--- config.mk ---
export PLATFORM = ihp-sg13g2
export DESIGN_NAME = cam_link_rx_unpack_flat
export DESIGN_NICKNAME = d
export VERILOG_FILES = /design/src/rtl/cam_link_rx_unpack_if.sv /design/src/rtl/cam_link_rx_unpack.sv /design/src/flat_wrapper.sv
export SDC_FILE = /design/constraint.sdc
export NUM_CORES = 1
export LEC_CHECK = 0
export BUFFER_PORTS_ARGS = -buffer_cell sg13g2_buf_2
export CAP_MARGIN = 25
export CORE_ASPECT_RATIO = 1.4
export CORE_MARGIN = 22
export CORE_UTILIZATION = 30
export DETAILED_ROUTE_END_ITERATION = 12
export PLACE_DENSITY_LB_ADDON = 0.2
export SETUP_SLACK_MARGIN = 0.05
export SLEW_MARGIN = 10
export SYNTH_ARGS = -nofsm -noshare
export SYNTH_HDL_FRONTEND = slang
export SYNTH_SLANG_ARGS = --single-unit
--- constraint.sdc ---
create_clock -name CLK_OUT -period 3.3 [get_ports CLK_OUT]
set_input_delay 0.66 -clock CLK_OUT [delete_from_list [all_inputs] [get_ports CLK_OUT]]
set_output_delay 0.66 -clock CLK_OUT [all_outputs]
set_load 0.05 [all_outputs]
--- src/rtl/cam_link_rx_unpack_if.sv ---
// Camera Link style video bus: sampled frame/line/pixel inputs
// plus the packed 64-bit word stream and status outputs.
//
// Signals:
//   IN_FRAME        frame valid
//   IN_LINE         line valid (pixel present with IN_FRAME)
//   IN_VIDEO_DATA   16-bit pixel
//   OUT_DATA        packed word, first pixel in [63:48]
//   OUT_DATA_VALID  one-cycle strobe per word
//   OUT_SOF         first word of a frame
//   OUT_EOL         last word of a line
//   OUT_LINE_ERR    line length mismatch pulse
//   OUT_FRAME_ERR   line count mismatch pulse
//   OUT_LINE_COUNT  lines completed in the current frame
//
// master drives the video stream, slave is the unpacker.
interface cam_link_rx_unpack_if;
    logic        IN_FRAME;
    logic        IN_LINE;
    logic [15:0] IN_VIDEO_DATA;
    logic [63:0] OUT_DATA;
    logic        OUT_DATA_VALID;
    logic        OUT_SOF;
    logic        OUT_EOL;
    logic        OUT_LINE_ERR;
    logic        OUT_FRAME_ERR;
    logic [15:0] OUT_LINE_COUNT;

    modport master (
        output IN_FRAME,
        output IN_LINE,
        output IN_VIDEO_DATA,
        input  OUT_DATA,
        input  OUT_DATA_VALID,
        input  OUT_SOF,
        input  OUT_EOL,
        input  OUT_LINE_ERR,
        input  OUT_FRAME_ERR,
        input  OUT_LINE_COUNT
    );

    modport slave (
        input  IN_FRAME,
        input  IN_LINE,
        input  IN_VIDEO_DATA,
        output OUT_DATA,
        output OUT_DATA_VALID,
        output OUT_SOF,
        output OUT_EOL,
        output OUT_LINE_ERR,
        output OUT_FRAME_ERR,
        output OUT_LINE_COUNT
    );
endinterface

--- src/rtl/cam_link_rx_unpack.sv ---
// Camera Link receive unpacker: packs four 16-bit pixels into
// one 64-bit A_B_C_D word with SOF/EOL and window checking.
//
// Ports:
//   CLK_OUT  pixel clock, rising edge
//   nRESET   synchronous active-low reset
//   bus      cam_link_rx_unpack_if.slave (video in, words out)
//
// Parameters:
//   video_win_size_x  expected pixels per line (>=1)
//   video_win_size_y  expected lines per frame (>=1)
module cam_link_rx_unpack #(
    parameter int video_win_size_x = 640,
    parameter int video_win_size_y = 512
) (
    input  logic                 CLK_OUT,
    input  logic                 nRESET,
    cam_link_rx_unpack_if.slave  bus
);

    localparam logic [16:0] WIN_X = 17'(video_win_size_x);
    localparam logic [15:0] WIN_Y = 16'(video_win_size_y);

    typedef enum logic [2:0] {
        SYNC,
        IDLE,
        FRAME,
        LINE,
        EOL,
        FEND
    } state_t;

    state_t      state;

    // input sample stage
    logic        r_vld;
    logic        r_frame;
    logic        r_line;
    logic [15:0] r_data;

    // packing
    logic [63:0] pack;
    logic [1:0]  slot;
    logic        full;
    logic        sof_arm;
    logic        frm_end;

    // counters
    logic [16:0] pix_cnt;
    logic [15:0] line_cnt;

    // registered outputs
    logic [63:0] o_data;
    logic        o_valid;
    logic        o_sof;
    logic        o_eol;
    logic        o_lerr;
    logic        o_ferr;

    assign bus.OUT_DATA       = o_data;
    assign bus.OUT_DATA_VALID = o_valid;
    assign bus.OUT_SOF        = o_sof;
    assign bus.OUT_EOL        = o_eol;
    assign bus.OUT_LINE_ERR   = o_lerr;
    assign bus.OUT_FRAME_ERR  = o_ferr;
    assign bus.OUT_LINE_COUNT = line_cnt;

    // Writing slot 0 clears B..D, so a partial word
    // always carries zeros in its unfilled slots.
    function automatic logic [63:0] put(
        input logic [63:0] p,
        input logic [1:0]  s,
        input logic [15:0] d
    );
        logic [63:0] r;
        case (s)
            2'd0:    r = {d, 48'h0};
            2'd1:    r = {p[63:48], d, p[31:0]};
            2'd2:    r = {p[63:32], d, p[15:0]};
            default: r = {p[63:16], d};
        endcase
        return r;
    endfunction

    function automatic logic [16:0] inc17(
        input logic [16:0] v
    );
        return (v == 17'h1FFFF) ? v : v + 17'd1;
    endfunction

    function automatic logic [15:0] inc16(
        input logic [15:0] v
    );
        return (v == 16'hFFFF) ? v : v + 16'd1;
    endfunction

    always_ff @(posedge CLK_OUT) begin
        if (!nRESET) begin
            state    <= SYNC;
            r_vld    <= 1'b0;
            r_frame  <= 1'b0;
            r_line   <= 1'b0;
            r_data   <= 16'h0;
            pack     <= 64'h0;
            slot     <= 2'd0;
            full     <= 1'b0;
            sof_arm  <= 1'b0;
            frm_end  <= 1'b0;
            pix_cnt  <= 17'h0;
            line_cnt <= 16'h0;
            o_data   <= 64'h0;
            o_valid  <= 1'b0;
            o_sof    <= 1'b0;
            o_eol    <= 1'b0;
            o_lerr   <= 1'b0;
            o_ferr   <= 1'b0;
        end else begin
            // r_vld keeps SYNC from trusting the
            // cleared sample left by reset.
            r_vld   <= 1'b1;
            r_frame <= bus.IN_FRAME;
            r_line  <= bus.IN_LINE;
            r_data  <= bus.IN_VIDEO_DATA;

            o_valid <= 1'b0;
            o_sof   <= 1'b0;
            o_eol   <= 1'b0;
            o_lerr  <= 1'b0;
            o_ferr  <= 1'b0;

            case (state)
                SYNC: begin
                    if (r_vld && !r_frame)
                        state <= IDLE;
                end

                IDLE: begin
                    if (r_frame) begin
                        line_cnt <= 16'h0;
                        sof_arm  <= 1'b1;
                        if (r_line) begin
                            pack    <= {r_data, 48'h0};
                            slot    <= 2'd1;
                            full    <= 1'b0;
                            pix_cnt <= 17'd1;
                            state   <= LINE;
                        end else begin
                            state <= FRAME;
                        end
                    end
                end

                FRAME: begin
                    if (!r_frame) begin
                        o_ferr <= (line_cnt != WIN_Y);
                        state  <= IDLE;
                    end else if (r_line) begin
                        pack    <= {r_data, 48'h0};
                        slot    <= 2'd1;
                        full    <= 1'b0;
                        pix_cnt <= 17'd1;
                        state   <= LINE;
                    end
                end

                LINE: begin
                    if (r_frame && r_line) begin
                        // A full word is held until the next
                        // pixel proves it is not the line's last.
                        if (full) begin
                            o_data  <= pack;
                            o_valid <= 1'b1;
                            o_sof   <= sof_arm;
                            sof_arm <= 1'b0;
                        end
                        pack    <= put(pack, slot, r_data);
                        slot    <= slot + 2'd1;
                        full    <= (slot == 2'd3);
                        pix_cnt <= inc17(pix_cnt);
                    end else begin
                        frm_end <= !r_frame;
                        state   <= EOL;
                    end
                end

                EOL: begin
                    o_data   <= pack;
                    o_valid  <= 1'b1;
                    o_eol    <= 1'b1;
                    o_sof    <= sof_arm;
                    sof_arm  <= 1'b0;
                    o_lerr   <= (pix_cnt != WIN_X);
                    line_cnt <= inc16(line_cnt);
                    full     <= 1'b0;
                    state    <= frm_end ? FEND : FRAME;
                end

                FEND: begin
                    o_ferr <= (line_cnt != WIN_Y);
                    state  <= IDLE;
                end

                default: begin
                    state <= SYNC;
                end
            endcase
        end
    end

endmodule
--- src/flat_wrapper.sv ---
// flat-port wrapper written by rule: the top's interface ports become plain ports
module cam_link_rx_unpack_flat 
#(
    parameter int video_win_size_x = 640,
    parameter int video_win_size_y = 512
)
  (CLK_OUT, nRESET, bus_IN_FRAME, bus_IN_LINE, bus_IN_VIDEO_DATA, bus_OUT_DATA, bus_OUT_DATA_VALID, bus_OUT_SOF, bus_OUT_EOL, bus_OUT_LINE_ERR, bus_OUT_FRAME_ERR, bus_OUT_LINE_COUNT);
  cam_link_rx_unpack_if bus_i ();
  input  logic CLK_OUT;
  input  logic nRESET;
  input wire logic [$bits(bus_i.IN_FRAME)-1:0] bus_IN_FRAME;
  input wire logic [$bits(bus_i.IN_LINE)-1:0] bus_IN_LINE;
  input wire logic [$bits(bus_i.IN_VIDEO_DATA)-1:0] bus_IN_VIDEO_DATA;
  output wire logic [$bits(bus_i.OUT_DATA)-1:0] bus_OUT_DATA;
  output wire logic [$bits(bus_i.OUT_DATA_VALID)-1:0] bus_OUT_DATA_VALID;
  output wire logic [$bits(bus_i.OUT_SOF)-1:0] bus_OUT_SOF;
  output wire logic [$bits(bus_i.OUT_EOL)-1:0] bus_OUT_EOL;
  output wire logic [$bits(bus_i.OUT_LINE_ERR)-1:0] bus_OUT_LINE_ERR;
  output wire logic [$bits(bus_i.OUT_FRAME_ERR)-1:0] bus_OUT_FRAME_ERR;
  output wire logic [$bits(bus_i.OUT_LINE_COUNT)-1:0] bus_OUT_LINE_COUNT;
  assign bus_i.IN_FRAME = bus_IN_FRAME;
  assign bus_i.IN_LINE = bus_IN_LINE;
  assign bus_i.IN_VIDEO_DATA = bus_IN_VIDEO_DATA;
  assign bus_OUT_DATA = bus_i.OUT_DATA;
  assign bus_OUT_DATA_VALID = bus_i.OUT_DATA_VALID;
  assign bus_OUT_SOF = bus_i.OUT_SOF;
  assign bus_OUT_EOL = bus_i.OUT_EOL;
  assign bus_OUT_LINE_ERR = bus_i.OUT_LINE_ERR;
  assign bus_OUT_FRAME_ERR = bus_i.OUT_FRAME_ERR;
  assign bus_OUT_LINE_COUNT = bus_i.OUT_LINE_COUNT;
  cam_link_rx_unpack #(.video_win_size_x(video_win_size_x), .video_win_size_y(video_win_size_y)) u_core (.CLK_OUT(CLK_OUT), .nRESET(nRESET), .bus(bus_i));
endmodule
==> results of run 1 <==
per-layer routing:
layer	up-vias	routed length, µm	GRT usage (%)
Metal1	3828	-	-
Metal2	3301	19040	15.12
Metal3	64	13980	8.658
Metal4	0	314	0
Metal5	-	0	0
critical path, delay by kind of cell (launching register included):
kind / cells / cell delay, ps
flops: 1 / 220
simple gates: 3 / 400
buf+inv: 5 / 810
compound gates: 2 / 360
synthesized netlist by cell type:
cell type  instances
a21o_1             8
a22oi_1           59
or2_1              8
and4_1            10
nor4_1            10
buf_8              7
dfrbpq_1         193
a21oi_1          109
nor4_2             1
o21ai_1           30
xnor2_1            1
nor2b_2            2
xor2_1             1
or4_1              1
nand3b_1           3
mux2_1             2
nand4_1           15
and3_1             5
nor2b_1            4
buf_4              8
inv_1             16
buf_1             34
tiehi              1
and2_1            44
or3_1              3
nor3_2             6
nor2_2             1
nor3_1            16
nand2_1          105
a221oi_1           3
buf_2             30
nand3_1           20
nand2b_1          89
nand2_2            1
nor2_1            79
buf_16             1
a21oi_2            2
logic make-up (layout without fill, tap and decap cells):
group	after synthesis	in the layout	share of synthesized area (%)
AOI/OAI and AO/OA	211	211	12.77
xor gates and xnor gates	2	2	0.1786
buffers and inverters	96	253	5.739
DFF	193	193	58.18
muxes	2	2	0.2233
other	1	193	0.04466
and+or+nand+nor	423	423	22.87
final cells by class:
cell class,count,area [µm²]
Fill cell,3437,33570
Sequential cell,193,9455
Multi-Input combinational cell,638,5859
Timing Repair Buffer,187,1546
Clock buffer,49,1504
Tie cell,193,1401
Inverter,16,87.09
Clock inverter,1,5.443
state kept, by name, indices dropped and copies added (netlist names):
signal and count:
u_core.sof_arm 1, u_core.r_frame 1, u_core.bus.OUT_FRAME_ERR 1, u_core.bus.OUT_SOF 1, u_core.bus.OUT_DATA_VALID 1, u_core.bus.OUT_DATA 64
u_core.pix_cnt 17, u_core.frm_end 1, u_core.bus.OUT_LINE_COUNT 16, u_core.full 1, u_core.state 3, u_core.r_data 16
u_core.slot 2, u_core.r_vld 1, u_core.bus.OUT_LINE_ERR 1, u_core.bus.OUT_EOL 1, u_core.r_line 1, u_core.pack 64
report_power, final:
part | switching, mW | internal [mW]
Combinational | 0.190 | 0.0825
Sequential | 0.0182 | 3.20
Clock | 0.712 | 1.44
through the flow:
| stage | utilization (%) | std cells | area, µm² |
|---|---|---|---|
| 2_1_floorplan | - | 1120 | 17650 |
| 3_3_place_gp | 34.34 | 1227 | 18350 |
| 3_5_place_dp | 34.34 | 1227 | 18350 |
| 4_1_cts | 37.16 | 1277 | 19860 |
| 5_1_grt | 37.16 | 1277 | 19860 |
| 6_report | 37.16 | 1277 | 19860 |
worst paths after layout:
kind,to,slack [ps]
worst min-delay path,u_core.bus.OUT_DATA[32],290
worst max register to register,u_core.bus.OUT_DATA[59],1370
worst max-delay path,u_core.bus.OUT_DATA[59],1370
worst min register to register,u_core.bus.OUT_DATA[32],290
==> results.json, run 1 <==
{
  "gp_congestion": 0.5135,
  "hp-start": "u_core.bus.OUT_DATA[32]",
  "hold_path_class": "flop to flop",
  "die_w_um": 240.7,
  "grt_pass1_vias": 7319,
  "fin_tns_setup_ps": 0,
  "fmax_mhz": 517.7,
  "slowest_stage": "a21oi_1",
  "max_cap_violations": 0,
  "syn_area_um2": 16250,
  "finalHoldViolCount": 0,
  "synth.area.top_cells": "dfrbpq_1 (58%), a21oi_1 (6.1%), nand2b_1 (5.0%)",
  "synth.largest_area_cell": "dfrbpq_1",
  "drv_slew": 0,
  "drtPass1Iterations": 7,
  "die_h_um": 319.4,
  "drive_above_1_share_pct": 13.00,
  "cts_resized": 0,
  "cts_root_buf": "buf_8",
  "taps": 0,
  "r2r-start": "u_core.state[2]",
  "reg2reg_depth": 10,
  "hold_buffers": 0,
  "critical_path.max_fanout": 8,
  "cts_max_path_buffers": 3,
  "start_util_pct": 30.42,
  "synth_top_area_share_pct": 58.18,
  "path_class": "flop to flop",
  "avgSynthCellArea_um2": 17.51,
  "yosys_warnings": 1,
  "vias": 7193,
  "finalNetCount": 1298,
  "ys_types": 37,
  "ios": 105,
  "fin_total_pwr_mw": 5.642,
  "cts_setup_buffers": 0,
  "period_minus_slack_ps": 1932,
  "layout_common_cells": "dfrbpq_1 (193), tiehi (193), a21oi_1 (109), nand2_1 (105), buf_2 (104)",
  "power_density_nw_per_um2": 284.1,
  "cts_buffers": 49,
  "cts.clk_slew.worst_paths_ps": 30,
  "worstSetupEndpointType": "flop",
  "critPathLaunchType": "flop",
  "diodes": 0,
  "grt_usage_pct": 5.777,
  "hold_ws_ps": 291.6,
  "drtIter0Drc": 359,
  "detail-route-antenna-nets": 0,
  "grt_pass1_wl_um": 50860,
  "rsz0062_at_grt": "false",
  "violations": "max-fanout violations",
  "h-tree-depth": 5,
  "worstPathCellList": "buf_1 > nor2b_2 > and2_1 > a21oi_1 > buf_1 > buf_1 > buf_1 > buf_1 > nand2b_1 > a21oi_1",
  "syn_inst": 928,
  "drcViolationCount": 0,
  "cts_tree": "built",
  "drt_wl_total_um": 33330,
  "pre_cts_slack_ps": 1412,
  "port_buffers": 104,
  "row_count": 72,
  "viasPerCell": 5.633,
  "grt-ovfl-total": 0,
  "hpwl_um": 25650,
  "period_share_pct": 58.54,
  "clock_skew_ps": 36.36,
  "path_common_cell": "buf_1",
  "synth_seq_area_share_pct": 58.18,
  "cts.sinks": 193,
  "power.leakage_nw": 2178,
  "cp.required_ps": 3560,
  "cpPeakStageDelay_ps": 300,
  "die-area_um2": 76890,
  "antenna_found_initial": 0,
  "worstMarginPinSlew_ps": 448.7,
  "relSlewSlack_pct": 82.10,
  "critPathLaunch": "u_core.state[2]",
  "grt_max_degree": 17,
  "setup_viol": 0,
  "core_um2": 53430,
  "setup_ws_ps": 1368,
  "arrival_ps": 2200,
  "area_growth_pct": 22.17,
  "wl_per_cell_um": 26.10,
  "drv_fanout": 1,
  "ir_worst_vdd_uv": 6546,
  "clock_latency_ps": 400,
  "min_path_cells": 2,
  "synth_seq_cells": 193,
  "status": "finished with violations"
}
(Power assumes the default switching activity.)
==> run 2: changes to the inputs <==
ABC_AREA = 1   (was unset)
clock period = 1.6 ns   (was 3.3 ns; I/O delays follow)
==> results.json, run 2 <==
{
  "status": "finished with violations",
  "violations": "max-fanout violations, negative setup slack",
  "final_common_cell": "tiehi",
  "core_um2": 52040,
  "finalHoldViolCount": 0,
  "clock_latency_ps": 380,
  "worstMarginPinSlew_ps": 297.4,
  "cts.sinks": 193,
  "period_minus_slack_ps": 1669,
  "wl_per_cell_um": 23.42,
  "grt-ovfl-total": 0,
  "worstSetupEndpointType": "flop",
  "wirelength_metal2_um": 19630,
  "cts_root_buf": "buf_8",
  "period_share_pct": 104.3,
  "avgSynthCellArea_um2": 16.19,
  "power_density_nw_per_um2": 571.4,
  "critPathLaunchType": "flop",
  "cts.clk_slew.worst_paths_ps": 30,
  "die_w_um": 238.1,
  "max_cap_violations": 0,
  "die_h_um": 315.7,
  "grt_pass1_wl_um": 51730,
  "die-area_um2": 75150,
  "hpwl_um": 26230,
  "pre_cts_slack_ps": -49.13,
  "diodes": 0,
  "relSlewSlack_pct": 88.14,
  "syn_area_um2": 15820,
  "vias": 7350,
  "h-tree-depth": 5,
  "clock_skew_ps": 8.134,
  "critical_path.max_fanout": 8,
  "finalNetCount": 1455,
  "drt_wl_total_um": 33660,
  "ios": 105,
  "area_growth_pct": 31.93,
  "hold_buffers": 0,
  "ir_worst_vdd_uv": 17940,
  "placed_cells": 1363,
  "synth_seq_cells": 193,
  "drv_slew": 0,
  "gp_congestion": 0.5068,
  "wl_metal4_um": 600,
  "yosys_warnings": 1,
  "synth_seq_area_share_pct": 59.78,
  "synth_top_area_share_pct": 59.78,
  "fillers": 3313,
  "drive_above_1_share_pct": 18.51,
  "viasPerCell": 5.115,
  "ys_types": 26,
  "setup_viol": 15,
  "cts_tree": "built",
  "drtIter0Drc": 268,
  "start_util_pct": 30.39,
  "cp.required_ps": 1840,
  "drcViolationCount": 0,
  "cts_buffers": 49,
  "synth.area.top_cells": "dfrbpq_1 (60%), a21oi_1 (6.9%), nand2_1 (6.5%)",
  "cts_max_path_buffers": 3,
  "layout_common_cells": "tiehi (193), dfrbpq_1 (186), inv_1 (140), nand2_1 (133), buf_2 (131)",
  "grt_pass1_vias": 7676,
  "ys.flop_type": "dfrbpq_1",
  "path_class": "flop to flop",
  "taps": 0,
  "yosysMostFrequentCell": "dfrbpq_1",
  "port_buffers": 104,
  "arrival_ps": 1910,
  "row_count": 71,
  "rsz0062_at_grt": "true",
  "drv_fanout": 1,
  "drtPass1Iterations": 5,
  "routed-wl-metal3_um": 13420,
  "detail-route-antenna-nets": 0,
  "power.leakage_nw": 2039,
  "grt_usage_pct": 6.019,
  "fmax_mhz": 599.1,
  "fin_total_pwr_mw": 11.93,
  "synthTopCellsByCount": "dfrbpq_1 (193), nand2_1 (142), inv_1 (140)",
  "multi_input_area_um2": 5276,
  "seqCellArea_um2": 9468,
  "final_cells": 1437,
  "hold_path_class": "input pin to flop",
  "syn_inst": 977,
  "setup_ws_ps": -69.20,
  "antenna_found_initial": 0,
  "synth.largest_area_cell": "dfrbpq_1",
  "grt_max_degree": 17
}
run 2: metrics by stage:
| stage | TNS (ps) | hold slack, ps | area [µm²] | util (%) |
|---|---|---|---|---|
| 6_report | -615.2 | 90.37 | 20870 | 40.10 |
| 5_1_grt | -6006 | 49.99 | 20870 | 40.10 |
| 4_1_cts | -263.0 | 54.40 | 20770 | 39.91 |
| 3_5_place_dp | -411.8 | 271.3 | 18930 | 36.37 |
| 3_3_place_gp | -5.044 | 277.1 | 18930 | 36.37 |
| 2_1_floorplan | -3162 | 260.2 | 17270 | - |
run 2: repair_timing:
item	CTS	global route
resized for setup	25	22
setup endpoints to repair	32	65
setup buffers	21	2
cloned	0	0
pin swaps	10	9
run 2: logic make-up (layout without fill, tap and decap cells):
| group | count (synthesis) | after routing | share of synthesized area (%) |
|---|---|---|---|
| flip-flops | 193 | 193 | 59.78 |
| AND/OR/NAND/NOR | 351 | 351 | 18.10 |
| AO/OA/AOI/OAI | 235 | 235 | 14.17 |
| other | 1 | 193 | 0.04589 |
| buffers and inverters | 197 | 465 | 7.904 |
run 2: layout make-up:
cell class                      count  area share [%]
Sequential cell                   193           45.37
Multi-Input combinational cell    586           25.28
Timing Repair Buffer              272           11.62
Clock buffer                       52           7.312
Tie cell                          193           6.712
Inverter                          140           3.678
Clock inverter                      1         0.02608
run 2: path summary, 6_finish.rpt:
| kind | startpoint | end | slack, ps | depth (start not counted) |
|---|---|---|---|---|
| setup reg to reg | u_core.bus.OUT_LINE_COUNT[0] | u_core.bus.OUT_LINE_COUNT[1] | -70 | 13 |
| hold reg to reg | u_core.pack[36] | u_core.bus.OUT_DATA[36] | 290 | 2 |
| setup / recovery | u_core.bus.OUT_LINE_COUNT[0] | u_core.bus.OUT_LINE_COUNT[1] | -70 | 13 |
| hold / removal | bus_IN_VIDEO_DATA[11] | u_core.r_data[11] | 90 | 3 |
run 2: worst max-delay path: stages (launching register included):
cell and delay (ps):
dfrbpq_2 190, nand4_1 160, nor2_2 90, nand3_1 90, nand2b_2 130, nor2_2 70, nand4_1 140, nor2_2 100
nand3_1 100, o21ai_1 160, buf_2 120, buf_8 90, nand2_2 50, a21oi_2 60
run 2: power by group:
group | total (mW) | internal, mW | switching (mW)
Sequential | 6.70 | 6.66 | 0.0442
Combinational | 0.734 | 0.218 | 0.515
Clock | 4.49 | 2.99 | 1.50
Total | 11.9 | 9.87 | 2.06
run 2: metal layers:
metal	vias up	GRT usage, %	part of all wire (%)
Metal5	-	0	0
Metal4	0	0	1.8
Metal3	87	8.697	40
Metal1	4061	-	-
Metal2	3202	16.30	58
